**config.mk**
```make
export PLATFORM = asap7
export DESIGN_NAME = abs_diff_err_acc
export DESIGN_NICKNAME = d
export VERILOG_FILES = /design/src/rtl/abs_diff_err_acc.sv
export SDC_FILE = /design/constraint.sdc
export NUM_CORES = 1
export LEC_CHECK = 0
export BUFFER_PORTS_ARGS = -buffer_cell BUFx2_ASAP7_75t_R
export CAP_MARGIN = 20
export CORE_UTILIZATION = 53
export CORNER = TC
export CTS_BUF_LIST = BUFx4_ASAP7_75t_R BUFx8_ASAP7_75t_R BUFx16f_ASAP7_75t_R
export DETAILED_ROUTE_END_ITERATION = 10
export GPL_TIMING_DRIVEN = 0
export MAX_ROUTING_LAYER = M5
export PLACE_DENSITY = 0.83
export SLEW_MARGIN = 20
export SYNTH_ARGS = -nofsm -noshare
export SYNTH_HDL_FRONTEND = slang
export SYNTH_SLANG_ARGS = --single-unit
```
**constraint.sdc**
```tcl
# times in ps, capacitances in fF
create_clock -name clk -period 350 [get_ports clk]
set_input_delay 17.5 -clock clk [delete_from_list [all_inputs] [get_ports clk]]
set_output_delay 17.5 -clock clk [all_outputs]
set_load 1 [all_outputs]
```
**src/rtl/abs_diff_err_acc.sv**
```systemverilog
// abs_diff_err_acc: pipelined error-statistics engine for approximate
// absolute-difference circuits. It computes the exact |a-b| for each accepted
// sample, compares it with the approximate circuit's result, and accumulates
// count / nonzero count / max / saturating sum over a programmed run of N
// samples.
//
// Handshake: a sample transfers on a clock edge where in_valid && in_ready.
// in_ready is high only in RUN while fewer than N samples have been accepted.
// It depends only on registered state, never on in_valid. in_valid is ignored
// whenever in_ready is low. There is no backpressure inside the pipeline.
module abs_diff_err_acc #(
    parameter int W  = 6,
    parameter int OW = 6,
    parameter int CW = 16,
    parameter int SW = 24,
    localparam int EW = (W > OW) ? W : OW
) (
    input  logic          clk,
    input  logic          rst,
    input  logic          start,
    input  logic [CW-1:0] num_samples,
    input  logic          in_valid,
    output logic          in_ready,
    input  logic [W-1:0]  a,
    input  logic [W-1:0]  b,
    input  logic [OW-1:0] approx,
    output logic          busy,
    output logic          done,
    output logic [CW-1:0] samples_done,
    output logic [CW-1:0] err_count,
    output logic [EW-1:0] err_max,
    output logic [SW-1:0] err_sum
);

    // Accumulator width: wide enough that adding one per-sample error to the
    // current sum can never wrap before the saturation compare.
    localparam int AW = ((SW > EW) ? SW : EW) + 1;
    localparam logic [AW-1:0] SUM_MAX = AW'({SW{1'b1}});

    typedef enum logic [1:0] {
        IDLE = 2'd0,
        RUN  = 2'd1,
        DONE = 2'd2
    } state_t;

    state_t        state;
    logic [CW-1:0] n_q;
    logic [CW-1:0] acc_cnt;

    logic          v1;
    logic          v2;
    logic [W-1:0]  exact_q;
    logic [OW-1:0] approx_q;
    logic [EW-1:0] err_q;

    logic          accept;
    logic          clear;
    logic [EW-1:0] exact_ext;
    logic [EW-1:0] approx_ext;
    logic [EW-1:0] err_next;
    logic [AW-1:0] sum_wide;

    assign in_ready = (state == RUN) && (acc_cnt != n_q);
    assign accept   = in_valid && in_ready;
    // A start outside RUN begins a new run and wipes the statistics.
    assign clear    = start && (state != RUN);

    // Per-sample error between the exact and approximate differences.
    always_comb begin
        exact_ext  = EW'(exact_q);
        approx_ext = EW'(approx_q);
        err_next   = (exact_ext >= approx_ext) ? (exact_ext - approx_ext)
                                               : (approx_ext - exact_ext);
    end

    // Candidate sum for the saturating accumulator.
    always_comb begin
        sum_wide = AW'(err_sum) + AW'(err_q);
    end

    // Run-control FSM: latches N, counts accepts, waits for pipeline drain.
    always_ff @(posedge clk) begin
        if (rst) begin
            state   <= IDLE;
            busy    <= 1'b0;
            done    <= 1'b0;
            n_q     <= '0;
            acc_cnt <= '0;
        end else begin
            case (state)
                IDLE, DONE: begin
                    if (start) begin
                        state   <= RUN;
                        busy    <= 1'b1;
                        done    <= 1'b0;
                        n_q     <= num_samples;
                        acc_cnt <= '0;
                    end
                end
                RUN: begin
                    if (accept) begin
                        acc_cnt <= acc_cnt + 1'b1;
                    end
                    // Finish only once every accepted sample has been accumulated.
                    if ((acc_cnt == n_q) && !v1 && !v2) begin
                        state <= DONE;
                        busy  <= 1'b0;
                        done  <= 1'b1;
                    end
                end
                default: begin
                    state <= IDLE;
                    busy  <= 1'b0;
                    done  <= 1'b0;
                end
            endcase
        end
    end

    // Two-stage datapath: S1 exact |a-b| with approx delayed, S2 error.
    always_ff @(posedge clk) begin
        if (rst) begin
            v1       <= 1'b0;
            v2       <= 1'b0;
            exact_q  <= '0;
            approx_q <= '0;
            err_q    <= '0;
        end else begin
            v1 <= accept;
            v2 <= v1;
            if (accept) begin
                exact_q  <= (a >= b) ? (a - b) : (b - a);
                approx_q <= approx;
            end
            if (v1) begin
                err_q <= err_next;
            end
        end
    end

    // Statistics accumulate on the edge after S2; cleared by reset or a new run.
    always_ff @(posedge clk) begin
        if (rst || clear) begin
            samples_done <= '0;
            err_count    <= '0;
            err_max      <= '0;
            err_sum      <= '0;
        end else if (v2) begin
            samples_done <= samples_done + 1'b1;
            if (err_q != '0) begin
                err_count <= err_count + 1'b1;
            end
            if (err_q > err_max) begin
                err_max <= err_q;
            end
            err_sum <= (sum_wide > SUM_MAX) ? SW'(SUM_MAX) : SW'(sum_wide);
        end
    end

endmodule

```
**Yosys cells after proc, flatten, opt, wreduce, memory -nomap -nowiden**

Index checks and enable logic that the tools add are counted.

- Logic and storage cells: 66
- Output and inout bits: 65
- Register bits: 118
- Input port bits: 38

- Add/sub/neg operators: 8
- Eq/ne operators: 8
- Multiplexer cells: 15
- $lt $le $gt $ge: 4
- Reductions and logical operators: 17

Operators by type and width:

| cell | count |
|---|---|
| $add 16x1->16 const B | 3 |
| $mux 16 | 2 |
| $pmux 16 s2 | 1 |
| $add 24x6->25 | 1 |
| $gt 25x24->1 const B | 1 |
| $mux 24 | 1 |
| $sub 6x6->6 | 4 |
| $eq 16x16->1 | 1 |
| $ne 16x16->1 | 1 |
| $ge 6x6->1 | 2 |
| $mux 6 | 2 |
| $reduce_and 2->1 | 4 |
| $gt 6x6->1 | 1 |
| $reduce_bool 6->1 | 1 |
| $logic_and 1x1->1 | 5 |
| $mux 1 | 4 |
| $mux 2 | 2 |
| $ne 2x1->1 const B | 2 |
| $ne 2x2->1 const B | 2 |
| $pmux 1 s2 | 2 |
| $pmux 2 s2 | 1 |
| $reduce_and 3->1 | 1 |
| $eq 2x1->1 const B | 1 |
| $eq 2x2->1 const B | 1 |
| 5 further kinds | 6 |

**Depth between registers and ports, before layout**

Gate-level depths: netlist of run 1.

- Word-level depth: 5
- Gate-level depth with buffers: 11
- Gate-level depth less buffers: 9

**Worst setup path before layout of run 1**

Ideal clock, no wire load.

- Kind: reg2reg
- Start: register err_q[1]
- End: register err_count[15]
- Library setup time: 20.2 ps
- Slack: -37.9 ps
- Data required time: 329.8 ps
- Period minus slack after synthesis: 387.9 ps
- Buffers on the path: 2
- Data arrival time: 367.7 ps
- Stages on the path, launching flop included: 10
- Cells stage by stage: DFFHQNx1 > BUFx4f > AND4x1 > AO21x1 > BUFx6f > OR5x1 > OR4x1 > OR4x1 > OAI21x1 > AND3x2

- Longest elaborated chain between the ends: 2

Ends and longest elaborated chain:

| item | line | text |
|---|---|---|
| start, declared | 54 | `logic [EW-1:0] err_q;` |
| start signal, assigned | 136 | `err_q <= err_next;` |
| $reduce_bool 6->1 | 150 | `if (err_q != '0) begin` |
| $reduce_and 2->1 (no line) | n/a |  |
| end signal, assigned | 151 | `err_count <= err_count + 1'b1;` |
| end, declared | 30 | `output logic [CW-1:0] err_count,` |

No other way between the ends.
A chain may end at the register's enable or synchronous reset.

**Worst setup path after layout of run 1**

- Start: register acc_cnt[2]
- End: output port in_ready

- Longest elaborated chain between the ends: 2

Ends and longest elaborated chain:

| item | line | text |
|---|---|---|
| start, declared | 48 | `logic [CW-1:0] acc_cnt;` |
| start signal, assigned | 102 | `acc_cnt <= acc_cnt + 1'b1;` |
| $ne 16x16->1 | 63 | `assign in_ready = (state == RUN) && (acc_cnt != n_q);` |
| $logic_and 1x1->1 | 63 |  |
| end, declared | 23 | `output logic in_ready,` |

No other way between the ends.

==> results of run 1 <==
[report_power, final]
group	total [W]	internal [W]	switching [W]	leakage (nW)
Clock	0.000598	0.000406	0.000192	10.8
Combinational	0.000181	0.000101	0.0000805	92.6
Sequential	0.000419	0.000410	0.00000965	25.6
Total	0.00120	0.000916	0.000282	129
[worst reg2reg max path, stage delays in order (launching register included)]
cell      delay (ps)
DFFHQNx1          49
BUFx3             26
OR4x1             39
OR2x2             28
OR4x1             40
OR5x1             45
BUFx3             25
OR3x1             31
XOR2x2            34
AND2x2            19
[final cells by class]
class                           instances  area (um2)  share of cell area, %
Sequential cell                       116        33.8                   26.9
Timing Repair Buffer                  266        20.1                   16.0
Buffer                                 31        2.84                   2.26
Tap cell                               98        2.86                   2.27
Multi-Input combinational cell        486        54.5                   43.4
Inverter                              101        4.42                   3.52
Clock inverter                          7       0.481                  0.383
Clock buffer                           24        6.60                   5.26
[routing by layer]
layer	routed length [um]	vias to the layer above	track usage (%)
M1	-	3069	-
M2	766	4063	22.1
M3	1070	390	22.1
M4	148	61	2.79
M5	52	0	2.76
M6	0	0	-
M7	0	-	-
[through the flow]
step | setup TNS (ps) | area, um2 | std cells
final | -4.87 | 126 | 1129
after global routing | -52.0 | 126 | 1129
after CTS | -11.2 | 124 | 1111
after detailed placement | -367 | 106 | 935
after global placement | -354 | 106 | 935
after floorplan | -69.5 | 95.4 | 735
[cell families after synthesis]
group	after synthesis	share of synthesized area [%]
AOI/OAI and AO/OA	149	19.5
xor gates and xnor gates	63	10.6
adders and majority gates	11	1.59
buffers and inverters	133	7.51
DFF	116	35.5
and+or+nand+nor	263	25.3
[worst max path at each step]
| stage | startpoint | to | slack [ps] |
|---|---|---|---|
| 2_1_floorplan | acc_cnt[1] | acc_cnt[15] | -22 |
| 3_3_place_gp | err_q[1] | err_count[15] | -37 |
| 3_5_place_dp | err_q[1] | err_count[15] | -39 |
| 4_1_cts | acc_cnt[12] | in_ready | -7 |
| 5_1_grt | acc_cnt[2] | in_ready | -11 |
| 6_report | acc_cnt[2] | in_ready | -3 |
[placed cells by master, fill, tap and decap left out, types with 4 or more instances in the layout]
cell      Yosys  routed
MAJx2        10      10
XNOR2x2      45      45
OA21x2       24      24
INVx3         0       5
OR5x1        10      10
BUFx2        24     239
OAI21x1      16      16
AO211x2       4       4
XOR2x2       17      17
DFFHQNx1    116     115
OR4x1        22      21
NAND2x1      83      83
OA31x2        5       5
OA211x2      46      46
OR2x2        25      25
BUFx16f       0      18
AO32x1        4       4
AND5x1        5       4
OAI22x1       4       4
AND2x2       29      29
AO21x1       19      19
NOR2x1        9       9
AO22x1        6       6
BUFx3         1      50
AO31x2        5       5
BUFx6f        3       7
AND3x1       37      37
INVx1       101     101
OR3x1        33      33
AOI21x1       9       9
AND4x1        6       6
[flip-flops by register name (all words and copies together) (netlist names)]
register,cells
err_q,6
n_q,16
samples_done,16
err_count,16
v2,1
acc_cnt,16
done,1
exact_ext,6
err_sum,24
approx_ext,6
err_max,6
v1,1
busy,1
[repair_timing]
action | CTS | global route
hold buffers | 117 | 0
setup buffers | 29 | 18
pin swaps | 17 | 22
endpoints found under the hold margin | 90 | 0
endpoints found under the setup margin | 27 | 24
gates resized for setup | 7 | 2
==> impl_metrics.json, run 1 <==
{
  "die_h_um": 15.4,
  "first_global_vias": 7110,
  "dr.pass1.iters": 4,
  "clock_latency_ps": 106,
  "cp_data_required_time_ps": 333,
  "gp_congestion": 0.585,
  "grt_overflow": 0,
  "rows": 49,
  "p_leak_nw": 129,
  "cts_tree": "done",
  "post-route-util_pct": 71.2,
  "drv_slew": 0,
  "avgViaCountPerCell": 6.72,
  "reg2reg_from": "acc_cnt[0]",
  "r2r-end": "acc_cnt[13]",
  "whs_path_depth": 4,
  "rsz0062_at_grt": "yes",
  "r2r_slack_ps": -2,
  "fin_ws_ps": -3.14,
  "syn2layout_area_growth_pct": 31.8,
  "finalPower_w": 0.00120,
  "critPathSlowestCell": "DFFHQNx1",
  "n_fill_cell": 805,
  "max_slew_margin_pct": 67.2,
  "ys.flop_type": "DFFHQNx1",
  "netlist_top_cells_area": "DFFHQNx1, NAND2x1, XNOR2x2",
  "clock-skew-final_ps": 6.48,
  "ios": 103,
  "cts_buffers": 17,
  "core_um2": 176,
  "synth.avg_cell_area_um2": 0.130,
  "clk_pin_slew_ps": 13,
  "async_reset_ff_share_pct": 0,
  "netlist_area_um2": 95.3,
  "cts_sinks": 116,
  "cp_cell_sequence": "XNOR2x2, AND4x1, AND5x1, NAND2x1, AND2x2, BUFx3",
  "grt_usage_pct": 13.4,
  "die_w_um": 15.4,
  "worst_slew_pin_slew_ps": 105,
  "fin_hold_ws_ps": 4.84,
  "drt_iter0_drc": 137,
  "dpl.hpwl_mm": 1.33,
  "crit_path_start_kind": "flip-flop",
  "grt_pass1_wl_mm": 3.26,
  "fin_crit_sh_pct": 101,
  "synth_most_common_cell": "DFFHQNx1",
  "status": "finished, violations left",
  "syn_inst": 735,
  "synth_common_cells": "DFFHQNx1, INVx1, NAND2x1",
  "worstHoldPathType": "input port to flip-flop",
  "portBuffers": 102,
  "htreeDepth": 4,
  "initial_core_util_pct": 54.0,
  "fmax_mhz": 2830,
  "grt_max_degree": 17,
  "min_from": "b[2]",
  "whs_endpoint": "exact_ext[2]",
  "cap_viol_max_count": 0,
  "postRouteAntennaNets": 0,
  "drt_wl_total_mm": 2.04,
  "reg2reg_depth": 9,
  "finalNetCount": 1058,
  "ys_types": 41,
  "critical_path.top_delay_family": "simple AND/OR/NAND/NOR gates",
  "synth_top_area_cell": "DFFHQNx1",
  "critical_path_depth": 6,
  "synth-seq-cells": 116,
  "root_buffer": "BUFx4",
  "cp_data_arrival_time_ps": 336,
  "path_max_fanout": 4,
  "critPathBufInv": 1,
  "final_layout_size_suffix_gt1_share_pct": 52.8,
  "antennaDiodeCount": 0,
  "yosys_warnings": 1,
  "vias": 7583,
  "yosys.area.top_type_share_pct": 35.5,
  "endpoint_kind": "output pin",
  "post-route-drc-count": 0,
  "fp.dieArea_um2": 237,
  "critical_path_class": "flip-flop to output pin",
  "wl_per_cell_um": 1.81,
  "post-route-min-period_ps": 353,
  "ir_drop_v": 0.00459,
  "slowest_delay_ps": 64,
  "synth_nets": 774,
  "clk_path_buf_depth": 2,
  "violations": "setup timing",
  "hold_viol_final": 0,
  "setup_viol": 3,
  "powerDensity_mw_per_mm2": 9540,
  "dp_slack_ps": -39.4,
  "yosysSeqAreaShare_pct": 35.5
}
Note: power is estimated with default switching activity, not from simulation.
==> inputs of run 2 (changes only) <==
--- a/config.mk
+++ b/config.mk
@@ -7,14 +7,15 @@
 export LEC_CHECK = 0
 export BUFFER_PORTS_ARGS = -buffer_cell BUFx2_ASAP7_75t_R
 export CAP_MARGIN = 20
-export CORE_UTILIZATION = 53
+export CORE_UTILIZATION = 37
 export CORNER = TC
 export CTS_BUF_LIST = BUFx4_ASAP7_75t_R BUFx8_ASAP7_75t_R BUFx16f_ASAP7_75t_R
 export DETAILED_ROUTE_END_ITERATION = 10
 export GPL_TIMING_DRIVEN = 0
 export MAX_ROUTING_LAYER = M5
-export PLACE_DENSITY = 0.83
+export PLACE_DENSITY = 0.63
 export SLEW_MARGIN = 20
 export SYNTH_ARGS = -nofsm -noshare
 export SYNTH_HDL_FRONTEND = slang
 export SYNTH_SLANG_ARGS = --single-unit
+export TNS_END_PERCENT = 5
==> impl_metrics.json, run 2 (synthesized netlist as in run 1, its figures left out) <==
{
  "ir_drop_v": 0.00601,
  "final_common_cell": "BUFx2",
  "clock_latency_ps": 107,
  "final_cell_area_um2": 126,
  "finalPower_w": 0.00123,
  "fp.dieArea_um2": 326,
  "rsz0062_at_grt": "yes",
  "reg2reg_from": "acc_cnt[0]",
  "final_cell_mix": "BUFx2, DFFHQNx1, INVx1",
  "r2r_slack_ps": -2,
  "vias": 7237,
  "whs_endpoint": "exact_ext[2]",
  "drv_slew": 0,
  "p_clk_share_pct": 51.3,
  "largest_register": "err_sum",
  "post-route-min-period_ps": 353,
  "max_slew_margin_pct": 67.2,
  "final_layout_size_suffix_gt1_share_pct": 52.4,
  "grt_pass1_wl_mm": 3.13,
  "intPower_w": 0.000927,
  "dr.pass1.iters": 4,
  "violations": "setup timing",
  "multiInputGateArea_um2": 54.8,
  "cts_tree": "done",
  "n_fill_cell": 1269,
  "p_switching_w": 0.000307,
  "powerDensity_mw_per_mm2": 9810,
  "cp_data_required_time_ps": 333,
  "die_h_um": 18.0,
  "fin_hold_ws_ps": 3.97,
  "syn2layout_area_growth_pct": 32.1,
  "cts_buffers": 17,
  "share_comb_of_total_power_pct": 14.8,
  "cap_viol_max_count": 0,
  "fmax_mhz": 2830,
  "finalNetCount": 1043,
  "switching_share_pct": 24.9,
  "crit_path_start_kind": "flip-flop",
  "clock-skew-final_ps": 7.48,
  "p_seq_share_pct": 33.9,
  "largest_reg_flops": 24,
  "whs_path_depth": 4,
  "drt_iter0_drc": 137,
  "rows": 59,
  "setup_viol": 2,
  "post-route-util_pct": 49.4,
  "r2r-end": "acc_cnt[13]",
  "die_w_um": 18.0,
  "htreeDepth": 4,
  "antennaDiodeCount": 0,
  "min_from": "b[2]",
  "first_global_vias": 6723,
  "hold_viol_final": 0,
  "grt_overflow": 0,
  "initial_core_util_pct": 37.4,
  "seq_area_um2": 33.9,
  "reg2reg_depth": 9,
  "critical_path_class": "flip-flop to output pin",
  "cts_sinks": 116,
  "status": "finished, violations left",
  "dr_wl_m4_um": 118,
  "place_area_um2": 106,
  "endpoint_kind": "output pin",
  "avgViaCountPerCell": 6.38,
  "post-route-drc-count": 0,
  "wl_per_cell_um": 1.75,
  "core_um2": 255,
  "fin_ws_ps": -2.96,
  "root_buffer": "BUFx4",
  "clk_pin_slew_ps": 15,
  "worst_slew_pin_slew_ps": 105,
  "m2Wirelength_um": 859,
  "worstHoldPathType": "input port to flip-flop",
  "gp_congestion": 0.570,
  "fin_crit_sh_pct": 101,
  "path_max_fanout": 5,
  "grt_usage_pct": 9.65,
  "postRouteAntennaNets": 0,
  "cp_data_arrival_time_ps": 335,
  "dpl.hpwl_mm": 1.42,
  "dp_slack_ps": -42.4,
  "ios": 103,
  "portBuffers": 102,
  "wl_m3_um": 962,
  "drt_wl_total_mm": 1.99,
  "grt_max_degree": 17,
  "p_leak_nw": 127,
  "clk_path_buf_depth": 2
}
## run 2: cell types whose count changed in the layout (fill, tap and decap cells not counted), sizes merged
cell  before  now
BUF      321  303
INV      108  112
## run 2: area by class of cell
type / instances / area share, %
Inverter: 101 / 3.51
Clock buffer: 21 / 5.18
Tap cell: 118 / 2.73
Multi-Input combinational cell: 486 / 43.6
Buffer: 31 / 2.35
Clock inverter: 11 / 0.776
Timing Repair Buffer: 251 / 15.0
Sequential cell: 116 / 26.9
## run 2: worst max-delay path by stage
stage                    start           to  cells past startpoint
floorplan           acc_cnt[1]  acc_cnt[15]                      7
global placement    acc_cnt[1]  acc_cnt[15]                      7
detailed placement  acc_cnt[1]  acc_cnt[15]                      7
CTS                 acc_cnt[1]     in_ready                      6
global route        acc_cnt[1]     in_ready                      6
finish              acc_cnt[8]     in_ready                      6
## run 2: repair_timing
action | in CTS | in global routing
hold endpoints to repair | 86 | 0
cloned | 0 | 0
endpoints found under the setup margin | 29 | 29
pin swaps | 25 | 12
setup buffers | 15 | 17
resized for setup | 13 | 5
hold buffers | 117 | 0
## run 2: per-stage QoR
step	std cells	setup TNS, ps
final	1135	-4.48
after global placement	955	-536
after detailed placement	955	-549
after global routing	1135	-50.0
after CTS	1118	-49.7
after floorplan	735	-92.1
## run 2: power groups by stage
stage	logic (W)	clock network, W	registers, W
5_1_grt	0.000191	0.000653	0.000419
4_1_cts	0.000178	0.000638	0.000419
2_1_floorplan	0.000126	0	0.000429
3_3_place_gp	0.000150	0	0.000430
3_5_place_dp	0.000150	0	0.000430
6_report	0.000183	0.000633	0.000419
## run 2: layer usage
layer  track usage (%)  part of all wire, %
M2                16.7                   43
M3                15.1                   48
M4                2.11                  5.9
M5                2.13                  2.4
M6                   -                    0
M7                   -                    0
## run 2: worst max-delay path, stage by stage, from the launching register on
cell      delay [ps]
DFFHQNx2          69
XNOR2x2           34
AND4x1            32
AND5x2            41
NAND2x2           13
AND2x4            22
BUFx6f            16
==> inputs of run 3 (changes only) <==
==> constraint.sdc (replaced) <==
# times in ps, capacitances in fF
create_clock -name clk -period 350 [get_ports clk]
set_input_delay 70 -clock clk [delete_from_list [all_inputs] [get_ports clk]]
set_output_delay 70 -clock clk [all_outputs]
set_load 1 [all_outputs]
==> impl_metrics.json, run 3 (synthesized netlist as in run 1, its figures left out) <==
{
  "share_comb_of_total_power_pct": 13.2,
  "reg2reg_from": "acc_cnt[1]",
  "startpoint": "acc_cnt[8]",
  "rsz0062_at_grt": "yes",
  "root_buffer": "BUFx4",
  "grt_overflow": 0,
  "max_slew_margin_pct": 67.0,
  "post-route-min-period_ps": 403,
  "vias": 6688,
  "htreeDepth": 4,
  "avgViaCountPerCell": 6.57,
  "clock_latency_ps": 107,
  "cp_data_required_time_ps": 280,
  "portBuffers": 102,
  "largest_register": "err_sum",
  "cap_viol_max_count": 0,
  "postRouteAntennaNets": 0,
  "clk_pin_slew_ps": 14,
  "grt_max_degree": 17,
  "largest_reg_flops": 24,
  "dr_wl_m4_um": 114,
  "drv_slew": 0,
  "finalPower_w": 0.00121,
  "critical_path_class": "flip-flop to output pin",
  "rows": 59,
  "core_um2": 255,
  "drt_iter0_drc": 90,
  "dr.pass1.iters": 4,
  "fin_ws_ps": -53.4,
  "cts_buffers": 17,
  "min_from": "start",
  "crit_path_start_kind": "flip-flop",
  "final_layout_size_suffix_gt1_share_pct": 46.0,
  "fmax_mhz": 2480,
  "n_fill_cell": 1263,
  "ir_drop_v": 0.00596,
  "powerDensity_mw_per_mm2": 10400,
  "place_area_um2": 106,
  "cp_data_arrival_time_ps": 333,
  "worstHoldPathType": "input port to flip-flop",
  "m2Wirelength_um": 830,
  "clock-skew-final_ps": 6.83,
  "fin_crit_sh_pct": 115,
  "first_global_vias": 6205,
  "multiInputGateArea_um2": 54.6,
  "p_clk_share_pct": 52.3,
  "final_cell_mix": "BUFx2, DFFHQNx1, INVx1",
  "dpl.hpwl_mm": 1.42,
  "finalNetCount": 926,
  "hold_viol_final": 0,
  "antennaDiodeCount": 0,
  "clk_path_buf_depth": 2,
  "syn2layout_area_growth_pct": 22.6,
  "grt_usage_pct": 9.13,
  "final_cell_area_um2": 117,
  "switching_share_pct": 24.9,
  "initial_core_util_pct": 37.4,
  "p_leak_nw": 116,
  "ios": 103,
  "wl_m3_um": 887,
  "endpoint_kind": "output pin",
  "gp_congestion": 0.570,
  "seq_area_um2": 33.9,
  "worst_slew_pin_slew_ps": 106,
  "fp.dieArea_um2": 326,
  "violations": "setup timing",
  "dp_slack_ps": -42.4,
  "post-route-drc-count": 0,
  "drt_wl_total_mm": 1.88,
  "grt_pass1_wl_mm": 2.95,
  "status": "finished, violations left",
  "fin_tns_setup_ps": -269,
  "p_seq_share_pct": 34.6,
  "path_max_fanout": 5,
  "wl_per_cell_um": 1.84,
  "post-route-util_pct": 45.9,
  "cts_sinks": 116,
  "intPower_w": 0.000910,
  "setup_viol": 15,
  "final_common_cell": "BUFx2",
  "die_h_um": 18.0,
  "die_w_um": 18.0,
  "cts_tree": "done",
  "p_switching_w": 0.000301
}
## run 3: worst max-delay path, stage by stage (launching register included)
cell      delay, ps
DFFHQNx2         69
XNOR2x2          34
AND4x1           32
AND5x2           40
NAND2x2          13
AND2x4           21
BUFx6f           16
## run 3: power groups by stage
| stage | sequential [W] | clock [W] | combinational (W) |
|---|---|---|---|
| 3_5_place_dp | 0.000430 | 0 | 0.000150 |
| 4_1_cts | 0.000419 | 0.000638 | 0.000159 |
| 3_3_place_gp | 0.000430 | 0 | 0.000150 |
| 6_report | 0.000419 | 0.000633 | 0.000159 |
| 2_1_floorplan | 0.000429 | 0 | 0.000126 |
| 5_1_grt | 0.000419 | 0.000653 | 0.000167 |
## run 3: what timing repair did
item	CTS	global route
setup buffers	3	6
gates resized for setup	18	2
hold endpoints to repair	22	1
setup endpoints to repair	29	30
hold buffers	21	1
pin swaps	12	4
## run 3: layer usage
layer  track usage, %  part of all wire (%)  vias up
M1                  -                     -     2807
M2               16.5                    44     3585
M3               13.8                    47      242
M4               1.94                   6.1       54
M5               2.03                   2.3        0
M6                  -                     0        0
M7                  -                     0        -
## run 3: final cells by class
class / instances / share of cell area [%]
plain buffers: 32 / 2.71
clock buffers: 21 / 5.58
clock inverters: 11 / 0.836
inverters: 101 / 3.78
multi-input cells: 486 / 46.7
flip-flops and latches: 116 / 29.0
well taps: 118 / 2.94
repair buffers: 133 / 8.47
## run 3: path summary, 6_finish.rpt
check | to | slack [ps] | cells after the start
hold reg to reg | err_sum[23] | 65 | 1
hold / removal | err_sum[23] | 9 | 3
setup / recovery | in_ready | -53 | 6
setup reg to reg | acc_cnt[15] | -45 | 8
## run 3: metrics by stage
step	hold slack, ps	cells
detailed placement	65.5	955
finish	8.85	1018
global route	7.44	1018
floorplan	58.6	735
global placement	65.3	955
CTS	0.267	1011
